===== src/rtl/sram_arbiter_pkg.sv =====
// Shared arbiter definitions: state enum, port indices, default parameters
// and the round-robin pick helper.
package sram_arbiter_pkg;

  typedef enum logic {S_ARB_IDLE, S_ARB_OWN} sram_arb_state_type;

  localparam logic [1:0] ARB_UART = 2'd0;
  localparam logic [1:0] ARB_M1   = 2'd1;
  localparam logic [1:0] ARB_VGA  = 2'd2;
  localparam logic [1:0] ARB_NONE = 2'd3;

  localparam int DEFAULT_READ_LATENCY = 3;
  localparam int DEFAULT_MAX_BURST    = 16;

  // First requesting port after 'last', wrapping 2 -> 0; ARB_NONE if none.
  function automatic logic [1:0] rr_next(input logic [1:0] last, input logic [2:0] req);
    logic [1:0] idx;
    logic [1:0] pick;
    pick = ARB_NONE;
    idx  = last;
    for (int k = 0; k < 3; k++) begin
      idx = (idx >= ARB_VGA) ? ARB_UART : idx + 2'd1;
      if (pick == ARB_NONE && req[idx]) pick = idx;
    end
    return pick;
  endfunction

endpackage


===== src/rtl/sram_arb_tag_pipe.sv =====
// Read-return tag delay line: a one-hot port tag emerges READ_LATENCY cycles
// after the read address was presented to the SRAM controller.
import sram_arbiter_pkg::*;

module sram_arb_tag_pipe #(
  parameter int READ_LATENCY = DEFAULT_READ_LATENCY
) (
  input  logic       Clock_50,
  input  logic       Reset,
  input  logic [2:0] tag_in,
  output logic [2:0] tag_out
);

  logic [2:0] stage [READ_LATENCY];

  always_ff @(posedge Clock_50) begin
    if (Reset) begin
      for (int i = 0; i < READ_LATENCY; i++) stage[i] <= '0;
    end else begin
      stage[0] <= tag_in;
      for (int i = 1; i < READ_LATENCY; i++) stage[i] <= stage[i-1];
    end
  end

  assign tag_out = stage[READ_LATENCY-1];

endmodule


===== src/rtl/sram_arbiter.sv =====
// Three-port round-robin SRAM arbiter with lockable bursts and a turnaround
// cycle between owners. Define SRAM_ARB_STATS_EN to add per-port grant_count.
//
// state      | meaning
// S_ARB_IDLE | no owner; picks the next requester round-robin
// S_ARB_OWN  | one port owns the SRAM until it releases or is pre-empted
import sram_arbiter_pkg::*;

module sram_arbiter #(
  parameter int READ_LATENCY = DEFAULT_READ_LATENCY,
  parameter int MAX_BURST    = DEFAULT_MAX_BURST
) (
  input  logic             Clock_50,
  input  logic             Reset,
  input  logic [2:0]       req,
  input  logic [2:0]       lock,
  input  logic [2:0][17:0] port_address,
  input  logic [2:0][15:0] port_write_data,
  input  logic [2:0]       port_we_n,
  output logic [2:0]       gnt,
  output logic [2:0]       rd_valid,
  output logic [15:0]      rd_data,
  output logic [17:0]      SRAM_address,
  output logic [15:0]      SRAM_write_data,
  output logic             SRAM_we_n,
  input  logic [15:0]      SRAM_read_data,
  output logic [1:0]       owner
`ifdef SRAM_ARB_STATS_EN
  ,
  output logic [2:0][15:0] grant_count
`endif
);

  localparam logic [4:0] BURST_LAST = 5'(MAX_BURST - 1);

  sram_arb_state_type state;
  logic [1:0]  last_owner;
  logic [1:0]  next_pick;
  logic [1:0]  sel;
  logic [4:0]  burst_cnt;
  logic [17:0] address_hold;
  logic [15:0] write_data_hold;
  logic        access;
  logic        others_pending;
  logic        sel_we_n;

  // sel is only meaningful while gnt is set; clamp so the index stays legal
  assign sel            = (owner == ARB_NONE) ? ARB_UART : owner;
  assign sel_we_n       = port_we_n[sel];
  assign access         = |(gnt & req);
  assign others_pending = |(req & ~gnt);
  assign next_pick      = rr_next(last_owner, req);

  always_comb begin
    SRAM_address    = address_hold;
    SRAM_write_data = write_data_hold;
    SRAM_we_n       = 1'b1;
    if (access) begin
      SRAM_address    = port_address[sel];
      SRAM_write_data = port_write_data[sel];
      SRAM_we_n       = sel_we_n;
    end
  end

  always_ff @(posedge Clock_50) begin
    if (Reset) begin
      state           <= S_ARB_IDLE;
      gnt             <= '0;
      owner           <= ARB_NONE;
      last_owner      <= ARB_VGA;
      burst_cnt       <= '0;
      address_hold    <= '0;
      write_data_hold <= '0;
    end else begin
      if (access) begin
        address_hold    <= port_address[sel];
        write_data_hold <= port_write_data[sel];
      end
      case (state)
        S_ARB_IDLE: begin
          if (|req) begin
            state     <= S_ARB_OWN;
            owner     <= next_pick;
            gnt       <= 3'b001 << next_pick;
            burst_cnt <= '0;
          end
        end
        S_ARB_OWN: begin
          if (!req[sel] || (others_pending && (!lock[sel] || burst_cnt == BURST_LAST))) begin
            state      <= S_ARB_IDLE;
            gnt        <= '0;
            last_owner <= owner;
            owner      <= ARB_NONE;
          end else if (others_pending && burst_cnt != BURST_LAST) begin
            burst_cnt <= burst_cnt + 5'd1;
          end
        end
        default: state <= S_ARB_IDLE;
      endcase
    end
  end

  sram_arb_tag_pipe #(.READ_LATENCY(READ_LATENCY)) u_tag_pipe (
    .Clock_50 (Clock_50),
    .Reset    (Reset),
    .tag_in   (gnt & req & {3{sel_we_n}}),
    .tag_out  (rd_valid)
  );

  assign rd_data = SRAM_read_data;

`ifdef SRAM_ARB_STATS_EN
  always_ff @(posedge Clock_50) begin
    if (Reset) begin
      grant_count <= '0;
    end else begin
      for (int i = 0; i < 3; i++)
        if (gnt[i] && req[i] && grant_count[i] != 16'hFFFF)
          grant_count[i] <= grant_count[i] + 16'd1;
    end
  end
`endif

endmodule


===== config.mk =====
export PLATFORM = ihp-sg13g2
export DESIGN_NAME = sram_arbiter
export DESIGN_NICKNAME = d
export VERILOG_FILES = /design/src/rtl/sram_arbiter_pkg.sv /design/src/rtl/sram_arb_tag_pipe.sv /design/src/rtl/sram_arbiter.sv
export SDC_FILE = /design/constraint.sdc
export NUM_CORES = 1
export LEC_CHECK = 0
export BUFFER_PORTS_ARGS = -buffer_cell sg13g2_buf_1
export CORE_UTILIZATION = 54
export DETAILED_ROUTE_END_ITERATION = 10
export PLACE_DENSITY = 0.89
export SYNTH_ARGS = -nofsm -noshare
export SYNTH_HDL_FRONTEND = slang
export SYNTH_HIERARCHICAL = 1
export SYNTH_SLANG_ARGS = --single-unit
export TNS_END_PERCENT = 50

===== constraint.sdc =====
create_clock -name Clock_50 -period 3.9 [get_ports Clock_50]
set_clock_uncertainty 0.1 [all_clocks]
set_input_delay 0.78 -clock Clock_50 [delete_from_list [all_inputs] [get_ports Clock_50]]
set_output_delay 0.78 -clock Clock_50 [all_outputs]
set_load 0.02 [all_outputs]

* After elaboration in Yosys (flattened, before gate mapping)
Memories as Yosys holds them, arrays and structs flattened. Cells that the tools add are included.
Word-level totals: bits in registers 47, input port bits 129, memories kept 1, RAM bits 9
Memories:
- u_tag_pipe.stage | words 3, width 3, read ports 3, clocked after Yosys merged registers in 0, wr ports 3, RTL line sram_arb_tag_pipe.sv:14 | logic [2:0] stage [READ_LATENCY];
Cells by class: mux-type cells 45, equal/unequal tests 9, add/sub/neg operators 4, $lt $le $gt $ge 7, shift operators 1, reductions and logical operators 14, bitwise gates (word level) 8
Operators with widths (count):
- $bmux W18 S2 | 1
- $mux W18 | 2
- $bmux W16 S2 | 1
- $mux W16 | 2
- $mux W2 | 9
- $mux W3 | 5
- $mux W5 | 3
- $bmux W1 S2 | 6
- $lt A2 B3 Y1 const B | 4
- $mux W1 | 12
- $pmux W5 S2 | 1
- $and A3 B3 Y3 | 3
- $reduce_or A3 Y1 | 3
- $add A2 B1 Y2 const B | 3
- $eq A2 B2 Y1 const B | 3
- $ge A2 B2 Y1 const B | 3
- $pmux W3 S2 | 1
- $add A5 B1 Y5 const B | 1
- $eq A5 B4 Y1 const B | 1
- $ne A5 B4 Y1 const B | 1
- $logic_and A1 B1 Y1 | 4
- $ne A2 B1 Y1 const B | 2
- $ne A2 B2 Y1 const B | 2
- $pmux W2 S2 | 1
- other kinds (9) | 14

* Longest topological paths before layout
Gate-level depths: netlist of run 1.
word-level depth 14, depth in mapped cells 9

* Hierarchy
The synthesis of run 1 kept the hierarchy.
Modules (own cells, without submodules):
- sram_arbiter | cells an instance 469, area each 6292.3 um2, seq. area each 2302.5 um2, instances 1
- sram_arb_tag_pipe | cells an instance 22, area each 551.6 um2, seq. area each 440.9 um2, instances 1

* Least setup slack after synthesis of run 1
Ideal clock, no wire load.
path kind input -> output, start point input port req[1], end point output port SRAM_address[0], data arrival time 1.561 ns, slack 1.459 ns, stages 7, buffers on the path 4, required time 3.020 ns, path through buf_4 > and2_1 > a221oi_1 > buf_1 > buf_2 > buf_2 > o21ai_1
On the way: cells in the longest elaborated chain, start to end 3
RTL lines:
- from (decl) | RTL line sram_arbiter.sv:15 | input logic [2:0] req,
- $and A3 B3 Y3 | RTL line sram_arbiter.sv:50 | assign access = |(gnt & req);
- $reduce_or A3 Y1 | RTL line sram_arbiter.sv:50
- $mux W18
- to (decl) | RTL line sram_arbiter.sv:23 | output logic [17:0] SRAM_address,
No other way between the ends.

* Worst setup path after layout of run 1
start point input port req[1], end point output port SRAM_address[6]
The elaborated chain is that of the path after synthesis.

==> impl_metrics.tcl, run 1 <==
set metrics [dict create \
    grt_pass1_vias 3854 \
    fp.coreArea_sq_mm 0.0123 \
    grt_overflow 0 \
    fin_ws_ps 952 \
    synth-seq-area-share_pct 40.1 \
    die_area_sq_mm 0.0218 \
    worst_path_most_repeated_cell "buf_1" \
    yosysTopAreaCell "dfrbpq_1" \
    netlist_area_sq_mm 0.00684 \
    p_int_mw 1.05 \
    drc 0 \
    syn_area_per_cell_sq_um 13.9 \
    p_seq_share_pct 60.1 \
    wl_metal4_microns 723 \
    critical_path.cell_chain "buf_1 > and2_1 > a221oi_1 > buf_1 > buf_1 > nand2_1 > o21ai_1 > buf_1" \
    root_buffer "buf_4" \
    final.hold.worst_slack_ps 162 \
    p_sw_mw 0.335 \
    cts_setup_buffers 0 \
    cts_hold_buf 0 \
    p_per_area_mw_per_mm2 165 \
    dr.pass1.iters 6 \
    dp_hpwl_mm 13.5 \
    drtAntennaViolNets 0 \
    finalPower_mw 1.38 \
    critPathTopFamily "buffers and inverters" \
    seq_area_sq_mm 0.00274 \
    port_buffers 155 \
    yosys_most_used_dff "dfrbpq_1" \
    dr_total_vias 3908 \
    tns_ps 0 \
    yosysTopAreaCellShare_pct 40.1 \
    ctsHtreeMaxLevel 3 \
    cap_viol_max_count 0 \
    area_delta_synth_final_pct 22.2 \
    grt_setup_unrepaired "false" \
    path_buf_inv 4 \
    routed_wl_mm 15.9 \
    postSynthCellCount 491 \
    netSwitchingFraction_pct 24.3 \
    start_util_pct 55.6 \
    clockBufferDepth 2 \
    cp-start-kind "input port" \
    fillerInstances 686 \
    detail_route.wl_per_cell_microns 22.7 \
    end_kind "output port" \
    hold_class "flop to flop" \
    clk_pin_slew_worst_paths_ps 50 \
    fanout_violations 0 \
    setup_viol 0 \
    power_frac_comb_pct 25.3 \
    yosysUniqueCellTypes 27 \
    hold_violations 0 \
    die-width_microns 148 \
    drt_iter0_markers 287 \
    post-route-period-util_pct 75.6 \
    preCtsSetupSlack_ps 923 \
    vias_per_cell 5.58 \
    row_count 29 \
    p_leak_nw 274 \
    yosysWarningCount 5 \
    clk_latency_ps 230 \
    nets 831 \
    grt_max_degree 9 \
    yosys-top-cells-count "nand2_1 (110), o21ai_1 (78), dfrbpq_1 (56), nor2b_1 (46), buf_1 (40)" \
    relSlewSlack_pct 81.4 \
    dieHeight_microns 148 \
    critPathKind "input port to output port" \
    antenna_found_initial 0 \
    cp.arrival_ps 2070 \
    worst_slew_pin_slew_ps 466 \
    grt_usage_pct 9.97 \
    num_io_pins 188 \
    ys_ff_latch 56 \
    grt_pass1_wl_mm 25.0 \
    cts_tree "done" \
    metal3_length_mm 6.09 \
    gp_congestion 0.576 \
    drt-metal2-wl_mm 9.09 \
    final_cell_area_sq_mm 0.00836 \
    worstPathRequired_ps 3020 \
    clock-sinks 56 \
    taps 0 \
    ctsResizeCount 0 \
    drv_slew 0 \
    peakVddDrop_uv 1930 \
    status "finished, final reports clean" \
    diodes 0 \
    multi_input_area_sq_mm 0.00358 \
    post-route-min-period_ps 2950 \
    cpPeakStageDelay_ps 310 \
    layout-drive-gt1-share_pct 1.43 \
    cp_max_fo 8 \
    fmax_ghz 0.339 \
    synth.area.top_cells "dfrbpq_1 (40%), nand2_1 (12%), o21ai_1 (10%), mux2_1 (9.8%), nor2b_1 (6.1%)" \
    cp_slowest_cell "a221oi_1" \
    p_clk_share_pct 14.6 \
    placed_area_sq_mm 0.00823 \
    numCtsBuffers 9 \
    synth_most_common_cell "nand2_1" \
]
## final timing paths
check / start / endpoint / slack (ps) / depth (start not counted)
setup / recovery: req[1] / SRAM_address[6] / 950 / 8
hold / removal: u_tag_pipe/stage[0][2]$_SDFF_PP0_ / u_tag_pipe/stage[0][5]$_SDFF_PP0_ / 160 / 1
setup reg to reg: owner[0]$_SDFFE_PP1P_ / last_owner[0]$_SDFFE_PP0P_ / 2100 / 8
hold reg to reg: u_tag_pipe/stage[0][2]$_SDFF_PP0_ / u_tag_pipe/stage[0][5]$_SDFF_PP0_ / 160 / 1
## flip-flops by register name (all words and copies together), names as in the netlist
| register | flops |
|---|---|
| address_hold | 18 |
| burst_cnt | 5 |
| gnt | 3 |
| last_owner | 2 |
| owner | 2 |
| state | 1 |
| u_tag_pipe/stage | 9 |
| write_data_hold | 16 |
## cell usage in the layout (no fill, tap or decap)
| cell type | instances |
|---|---|
| nand3_1 | 37 |
| o21ai_1 | 78 |
| mux2_1 | 37 |
| and3_1 | 8 |
| tiehi | 56 |
| a221oi_1 | 2 |
| a21o_1 | 8 |
| nor2b_1 | 46 |
| nand3b_1 | 1 |
| and2_1 | 5 |
| nand4_1 | 2 |
| nand2_1 | 110 |
| buf_4 | 9 |
| nor3_1 | 4 |
| dfrbpq_1 | 56 |
| inv_2 | 1 |
| or2_1 | 3 |
| or3_1 | 1 |
| a22oi_1 | 2 |
| nor4_1 | 2 |
| inv_1 | 5 |
| a21oi_1 | 11 |
| nor2_1 | 4 |
| buf_1 | 202 |
| nand2b_1 | 10 |
## metrics by stage
step / utilization (%) / instances
final: 67.9 / 700
after global routing: 67.9 / 700
after CTS: 67.9 / 700
after detailed placement: 66.9 / 691
after global placement: 66.9 / 691
after floorplan: - / 545
## final cells by class
type	instances	share of cell area [%]
inverters	6	0.412
repair buffers	202	17.5
flip-flops and latches	56	32.8
multi-input cells	371	42.8
tie cells	56	4.86
clock buffers	9	1.56
## per-layer routing
metal / up-vias / GRT usage (%) / share of wire (%)
Metal1: 2045 / - / -
Metal2: 1716 / 28.4 / 57
Metal3: 147 / 13.0 / 38
Metal4: 0 / 0.338 / 4.5
Metal5: - / 0 / 0
## power by group through the flow
stage | Sequential (mW) | Combinational, mW | Clock [mW]
2_1_floorplan | 0.839 | 0.251 | 0
3_3_place_gp | 0.841 | 0.334 | 0
3_5_place_dp | 0.842 | 0.347 | 0
4_1_cts | 0.830 | 0.349 | 0.210
5_1_grt | 0.831 | 0.388 | 0.228
6_report | 0.830 | 0.350 | 0.201
## logic make-up (layout without fill, tap and decap cells)
kind of cell / Yosys count / count (layout) / synth area share (%)
simple gates: 233 / 233 / 28.5
compound gates: 101 / 101 / 14.0
buf+inv: 62 / 217 / 7.37
flops: 56 / 56 / 40.1
mux: 37 / 37 / 9.81
other cells: 2 / 56 / 0.212
No activity file was read; power rests on OpenSTA's default activity.
==> run 2: changes to the inputs <==
--- a/config.mk
+++ b/config.mk
@@ -6,9 +6,9 @@
 export NUM_CORES = 1
 export LEC_CHECK = 0
 export BUFFER_PORTS_ARGS = -buffer_cell sg13g2_buf_1
-export CORE_UTILIZATION = 54
+export CORE_UTILIZATION = 45
 export DETAILED_ROUTE_END_ITERATION = 10
-export PLACE_DENSITY = 0.89
+export PLACE_DENSITY = 0.79
 export SYNTH_ARGS = -nofsm -noshare
 export SYNTH_HDL_FRONTEND = slang
 export SYNTH_HIERARCHICAL = 1
==> constraint.sdc (replaced) <==
create_clock -name Clock_50 -period 2.55 [get_ports Clock_50]
set_clock_uncertainty 0.1 [all_clocks]
set_input_delay 0.51 -clock Clock_50 [delete_from_list [all_inputs] [get_ports Clock_50]]
set_output_delay 0.51 -clock Clock_50 [all_outputs]
set_load 0.02 [all_outputs]
==> impl_metrics.tcl, run 2 (same netlist as run 1, synthesis figures left out) <==
set metrics [dict create \
    post-route-period-util_pct 90.4 \
    peakVddDrop_uv 16000 \
    clk_latency_ps 240 \
    critPathKind "input port to output port" \
    grt_setup_unrepaired "false" \
    grt_overflow 0 \
    detail_route.wl_per_cell_microns 22.6 \
    diodes 0 \
    die-width_microns 158 \
    tns_ps 0 \
    grt_usage_pct 8.48 \
    netSwitchingFraction_pct 24.2 \
    layout_commonest_cell "buf_1" \
    regToRegStartpoint "owner[1]$_SDFFE_PP1P_" \
    cp_max_fo 8 \
    clockBufferDepth 2 \
    fp.coreArea_sq_mm 0.0149 \
    vias_per_cell 5.46 \
    largest_registers "address_hold: 18 flops, write_data_hold: 16 flops, u_tag_pipe/stage: 9 flops" \
    dieHeight_microns 158 \
    grt_pass1_wl_mm 24.6 \
    die_area_sq_mm 0.0251 \
    setup_viol 0 \
    hold_violations 0 \
    fanout_violations 0 \
    row_count 32 \
    taps 0 \
    drt_iter0_markers 202 \
    grt_max_degree 9 \
    finalPower_mw 2.12 \
    fin_cells 707 \
    dp_hpwl_mm 13.6 \
    largest_register "address_hold" \
    antenna_found_initial 0 \
    clock-sinks 56 \
    drc 0 \
    root_buffer "buf_4" \
    status "finished, final reports clean" \
    cts_hold_buf 0 \
    largest_reg_flops 18 \
    relSlewSlack_pct 85.5 \
    final_cell_mix "buf_1 (203), nand2_1 (110), o21ai_1 (78)" \
    clk_pin_slew_worst_paths_ps 50 \
    ctsResizeCount 0 \
    drtAntennaViolNets 0 \
    r2r_slack_ps 870 \
    p_sw_mw 0.512 \
    power_frac_comb_pct 25.5 \
    ctsHtreeMaxLevel 3 \
    port_buffers 155 \
    start_util_pct 46.0 \
    dr.pass1.iters 4 \
    fillerInstances 879 \
    min_from "u_tag_pipe/stage[0][2]$_SDFF_PP0_" \
    area_delta_synth_final_pct 23.1 \
    cp-start-kind "input port" \
    numCtsBuffers 9 \
    dr_total_vias 3861 \
    layout-drive-gt1-share_pct 2.26 \
    routed_wl_mm 16.0 \
    worst_slew_pin_slew_ps 364 \
    nets 838 \
    cap_viol_max_count 0 \
    gp_congestion 0.589 \
    cts_tree "done" \
    dp.cells 698 \
    worstPathRequired_ps 1940 \
    timing.rr.end "burst_cnt[3]$_SDFFE_PP0P_" \
    p_int_mw 1.60 \
    p_clk_share_pct 14.6 \
    post-route-min-period_ps 2300 \
    drv_slew 0 \
    fmax_ghz 0.434 \
    p_per_area_mw_per_mm2 251 \
    grt_pass1_vias 3888 \
    p_leak_nw 431 \
    end_kind "output port" \
    cts_setup_buffers 0 \
    hold_class "flop to flop" \
    holdPathEnd "u_tag_pipe/stage[0][5]$_SDFF_PP0_" \
    p_seq_share_pct 60.0 \
    whs_path_depth 1 \
    num_io_pins 188 \
    cp.arrival_ps 1690 \
    ff2ff_path_depth 8 \
]
[run 2: cell count changes in the layout (fill, tap and decap cells not counted), sizes merged]
cell,before,now
buf,211,218
[run 2: worst max-delay path, stage by stage]
cell and delay [ps]:
buf_1 100, and2_1 110, a221oi_1 240, buf_2 220
buf_1 180, nand2_1 90, o21ai_1 70, buf_1 160
[run 2: cell type report]
class	count	area, sq um	area share [%]
timing repair buffer	209	1530	18.1
tie	56	406	4.82
sequential	56	2740	32.6
inverter	6	34.5	0.409
multi-input combinational	371	3580	42.5
clock buffer	9	131	1.55
[run 2: stage by stage]
stage	setup slack, ps	hold WS (ps)	instance area [sq um]	util (%)
after floorplan	649	143	7240	-
after global placement	330	148	8290	55.8
after detailed placement	237	150	8290	55.8
after CTS	233	164	8420	56.7
after global routing	102	174	8420	56.7
final	246	162	8420	56.7
[run 2: worst max path at each step]
stage | endpoint | startpoint | depth (start not counted) | slack [ps]
3_3_place_gp | SRAM_address[12] | req[1] | 8 | 330
4_1_cts | SRAM_address[12] | req[1] | 8 | 230
2_1_floorplan | SRAM_address[0] | req[1] | 7 | 650
5_1_grt | SRAM_address[16] | req[1] | 8 | 100
3_5_place_dp | SRAM_address[12] | req[1] | 8 | 240
6_report | SRAM_address[12] | req[1] | 8 | 250
[run 2: power groups by stage]
stage / sequential (mW) / clock, mW / combinational, mW
floorplan: 1.28 / 0 / 0.384
global placement: 1.29 / 0 / 0.520
detailed placement: 1.29 / 0 / 0.537
CTS: 1.27 / 0.326 / 0.539
global route: 1.27 / 0.357 / 0.599
finish: 1.27 / 0.309 / 0.539
[run 2: metal layers]
layer	wire length, microns	part of all wire [%]	global-route usage (%)	vias to the layer above
Metal1	-	-	-	2057
Metal2	9120	57	23.4	1698
Metal3	6340	40	11.7	106
Metal4	512	3.2	0.165	0
Metal5	0	0	0	-
==> run 3: changes to the inputs <==
--- a/config.mk
+++ b/config.mk
@@ -6,11 +6,10 @@
 export NUM_CORES = 1
 export LEC_CHECK = 0
 export BUFFER_PORTS_ARGS = -buffer_cell sg13g2_buf_1
-export CORE_UTILIZATION = 45
+export CORE_UTILIZATION = 46
 export DETAILED_ROUTE_END_ITERATION = 10
 export PLACE_DENSITY = 0.79
 export SYNTH_ARGS = -nofsm -noshare
 export SYNTH_HDL_FRONTEND = slang
-export SYNTH_HIERARCHICAL = 1
 export SYNTH_SLANG_ARGS = --single-unit
 export TNS_END_PERCENT = 50
==> impl_metrics.tcl, run 3 <==
set metrics [dict create \
    taps 0 \
    clock-sinks 56 \
    finalPower_mw 2.19 \
    area_delta_synth_final_pct 21.0 \
    num_io_pins 188 \
    p_per_area_mw_per_mm2 251 \
    clk_latency_ps 230 \
    die-width_microns 160 \
    fmax_ghz 0.445 \
    grt_overflow 0 \
    dp_hpwl_mm 13.5 \
    clk_pin_slew_worst_paths_ps 50 \
    peakVddDrop_uv 3550 \
    ff2ff_path_depth 8 \
    worstPathRequired_ps 1940 \
    netlist_area_sq_mm 0.00722 \
    preCtsSetupSlack_ps 299 \
    cts_hold_buf 0 \
    power_frac_comb_pct 27.3 \
    drtAntennaViolNets 0 \
    cap_viol_max_count 0 \
    end_kind "output port" \
    detail_route.wl_per_cell_microns 23.0 \
    p_seq_share_pct 58.6 \
    hold_violations 0 \
    ctsHtreeMaxLevel 3 \
    synth.area.top_cells "dfrbpq_1 (38%), mux2_1 (19%), a21oi_1 (5.8%), nor2b_1 (5.8%), nand2b_1 (5.5%)" \
    yosysTopAreaCell "dfrbpq_1" \
    netSwitchingFraction_pct 23.6 \
    clockBufferDepth 2 \
    gp_congestion 0.566 \
    largest_register "address_hold" \
    cp.arrival_ps 1640 \
    wl_metal4_microns 474 \
    start_util_pct 47.8 \
    fanout_violations 0 \
    dr_total_vias 3718 \
    synth-seq-area-share_pct 38.0 \
    grt_pass1_vias 3852 \
    cts_setup_buffers 0 \
    dr.pass1.iters 4 \
    yosysTopAreaCellShare_pct 38.0 \
    die_area_sq_mm 0.0257 \
    critPathKind "flop to output port" \
    layout-drive-gt1-share_pct 2.60 \
    tns_ps 0 \
    postSynthCellCount 473 \
    grt_setup_unrepaired "false" \
    yosys-top-cells-count "mux2_1 (75), dfrbpq_1 (56), a21oi_1 (46), nor2_1 (46), nor2b_1 (46)" \
    grt_pass1_wl_mm 24.8 \
    largest_reg_flops 18 \
    numCtsBuffers 9 \
    p_leak_nw 438 \
    drv_slew 0 \
    largest_registers "address_hold: 18 flops, write_data_hold: 16 flops, u_tag_pipe.stage: 9 flops" \
    grt_max_degree 9 \
    final_cell_mix "buf_1 (207), mux2_1 (75), dfrbpq_1 (56), tiehi (56)" \
    cp-start-kind "flop" \
    cts_tree "done" \
    yosysWarningCount 2 \
    cp_max_fo 8 \
    p_int_mw 1.68 \
    port_buffers 155 \
    status "finished, final reports clean" \
    relSlewSlack_pct 79.5 \
    yosysUniqueCellTypes 30 \
    worst_slew_pin_slew_ps 513 \
    antenna_found_initial 0 \
    drc 0 \
    fp.coreArea_sq_mm 0.0151 \
    diodes 0 \
    ys_ff_latch 56 \
    root_buffer "buf_4" \
    syn_area_per_cell_sq_um 15.3 \
    row_count 32 \
    drt-metal2-wl_mm 8.36 \
    grt_usage_pct 8.32 \
    post-route-min-period_ps 2250 \
    setup_viol 0 \
    p_sw_mw 0.519 \
    post-route-period-util_pct 88.1 \
    dieHeight_microns 160 \
    ctsResizeCount 0 \
    layout_commonest_cell "buf_1" \
    nets 823 \
    routed_wl_mm 15.9 \
    metal3_length_mm 7.01 \
    yosys_most_used_dff "dfrbpq_1" \
    vias_per_cell 5.37 \
    whs_path_depth 1 \
    synth_most_common_cell "mux2_1" \
    drt_iter0_markers 200 \
    fin_ws_ps 303 \
    hold_class "flop to flop" \
    p_clk_share_pct 14.0 \
    topRoutingLayerUsed "Metal5" \
]
==> run 3: metrics by stage <==
stage	hold WS [ps]	std cells	area (sq um)	utilization (%)
detailed placement	149	683	8610	57.0
CTS	164	692	8740	57.9
global route	175	692	8740	57.9
finish	163	692	8740	57.9
global placement	152	683	8610	57.0
floorplan	146	528	7620	-
==> run 3: final cells by class <==
type / count / area [sq um]
clock buffer: 9 / 131
fill: 832 / 6350
inverter: 9 / 50.8
multi-input combinational: 348 / 3830
sequential: 56 / 2740
tie: 56 / 406
timing repair buffer: 214 / 1580
==> run 3: routing by layer <==
metal,global-route usage (%),vias up
Metal4,0.106,6
Metal1,-,2013
Metal2,21.0,1610
Metal3,13.0,89
Metal5,0.0957,-
==> run 3: kinds of logic after synthesis <==
group | after synthesis | share of synthesized area, %
AOI/OAI and AO/OA | 101 | 13.3
DFF | 56 | 38.0
other | 1 | 0.100
muxes | 75 | 18.8
buffers and inverters | 68 | 8.84
and+or+nand+nor | 172 | 20.9
==> run 3: worst paths after layout <==
path | startpoint | to | slack (ps)
max | owner[1]$_SDFFE_PP1P_ | SRAM_write_data[10] | 300
min | u_tag_pipe.stage[0][4]$_SDFF_PP0_ | u_tag_pipe.stage[0][7]$_SDFF_PP0_ | 160
max reg2reg | owner[1]$_SDFFE_PP1P_ | burst_cnt[1]$_SDFFE_PP0P_ | 660
min reg2reg | u_tag_pipe.stage[0][4]$_SDFF_PP0_ | u_tag_pipe.stage[0][7]$_SDFF_PP0_ | 160
==> run 3: power by group through the flow <==
stage | clock, mW | sequential, mW | combinational [mW]
5_1_grt | 0.353 | 1.29 | 0.661
2_1_floorplan | 0 | 1.30 | 0.465
4_1_cts | 0.320 | 1.29 | 0.602
6_report | 0.308 | 1.29 | 0.599
3_3_place_gp | 0 | 1.30 | 0.579
3_5_place_dp | 0 | 1.31 | 0.598
==> run 3: worst max-delay path, stage by stage, from the launching register on <==
cell and delay (ps):
dfrbpq_1 320, buf_1 220, buf_1 210, buf_2 140, mux2_1 160, nor2_1 60
a21oi_1 40, mux2_1 140, buf_1 120
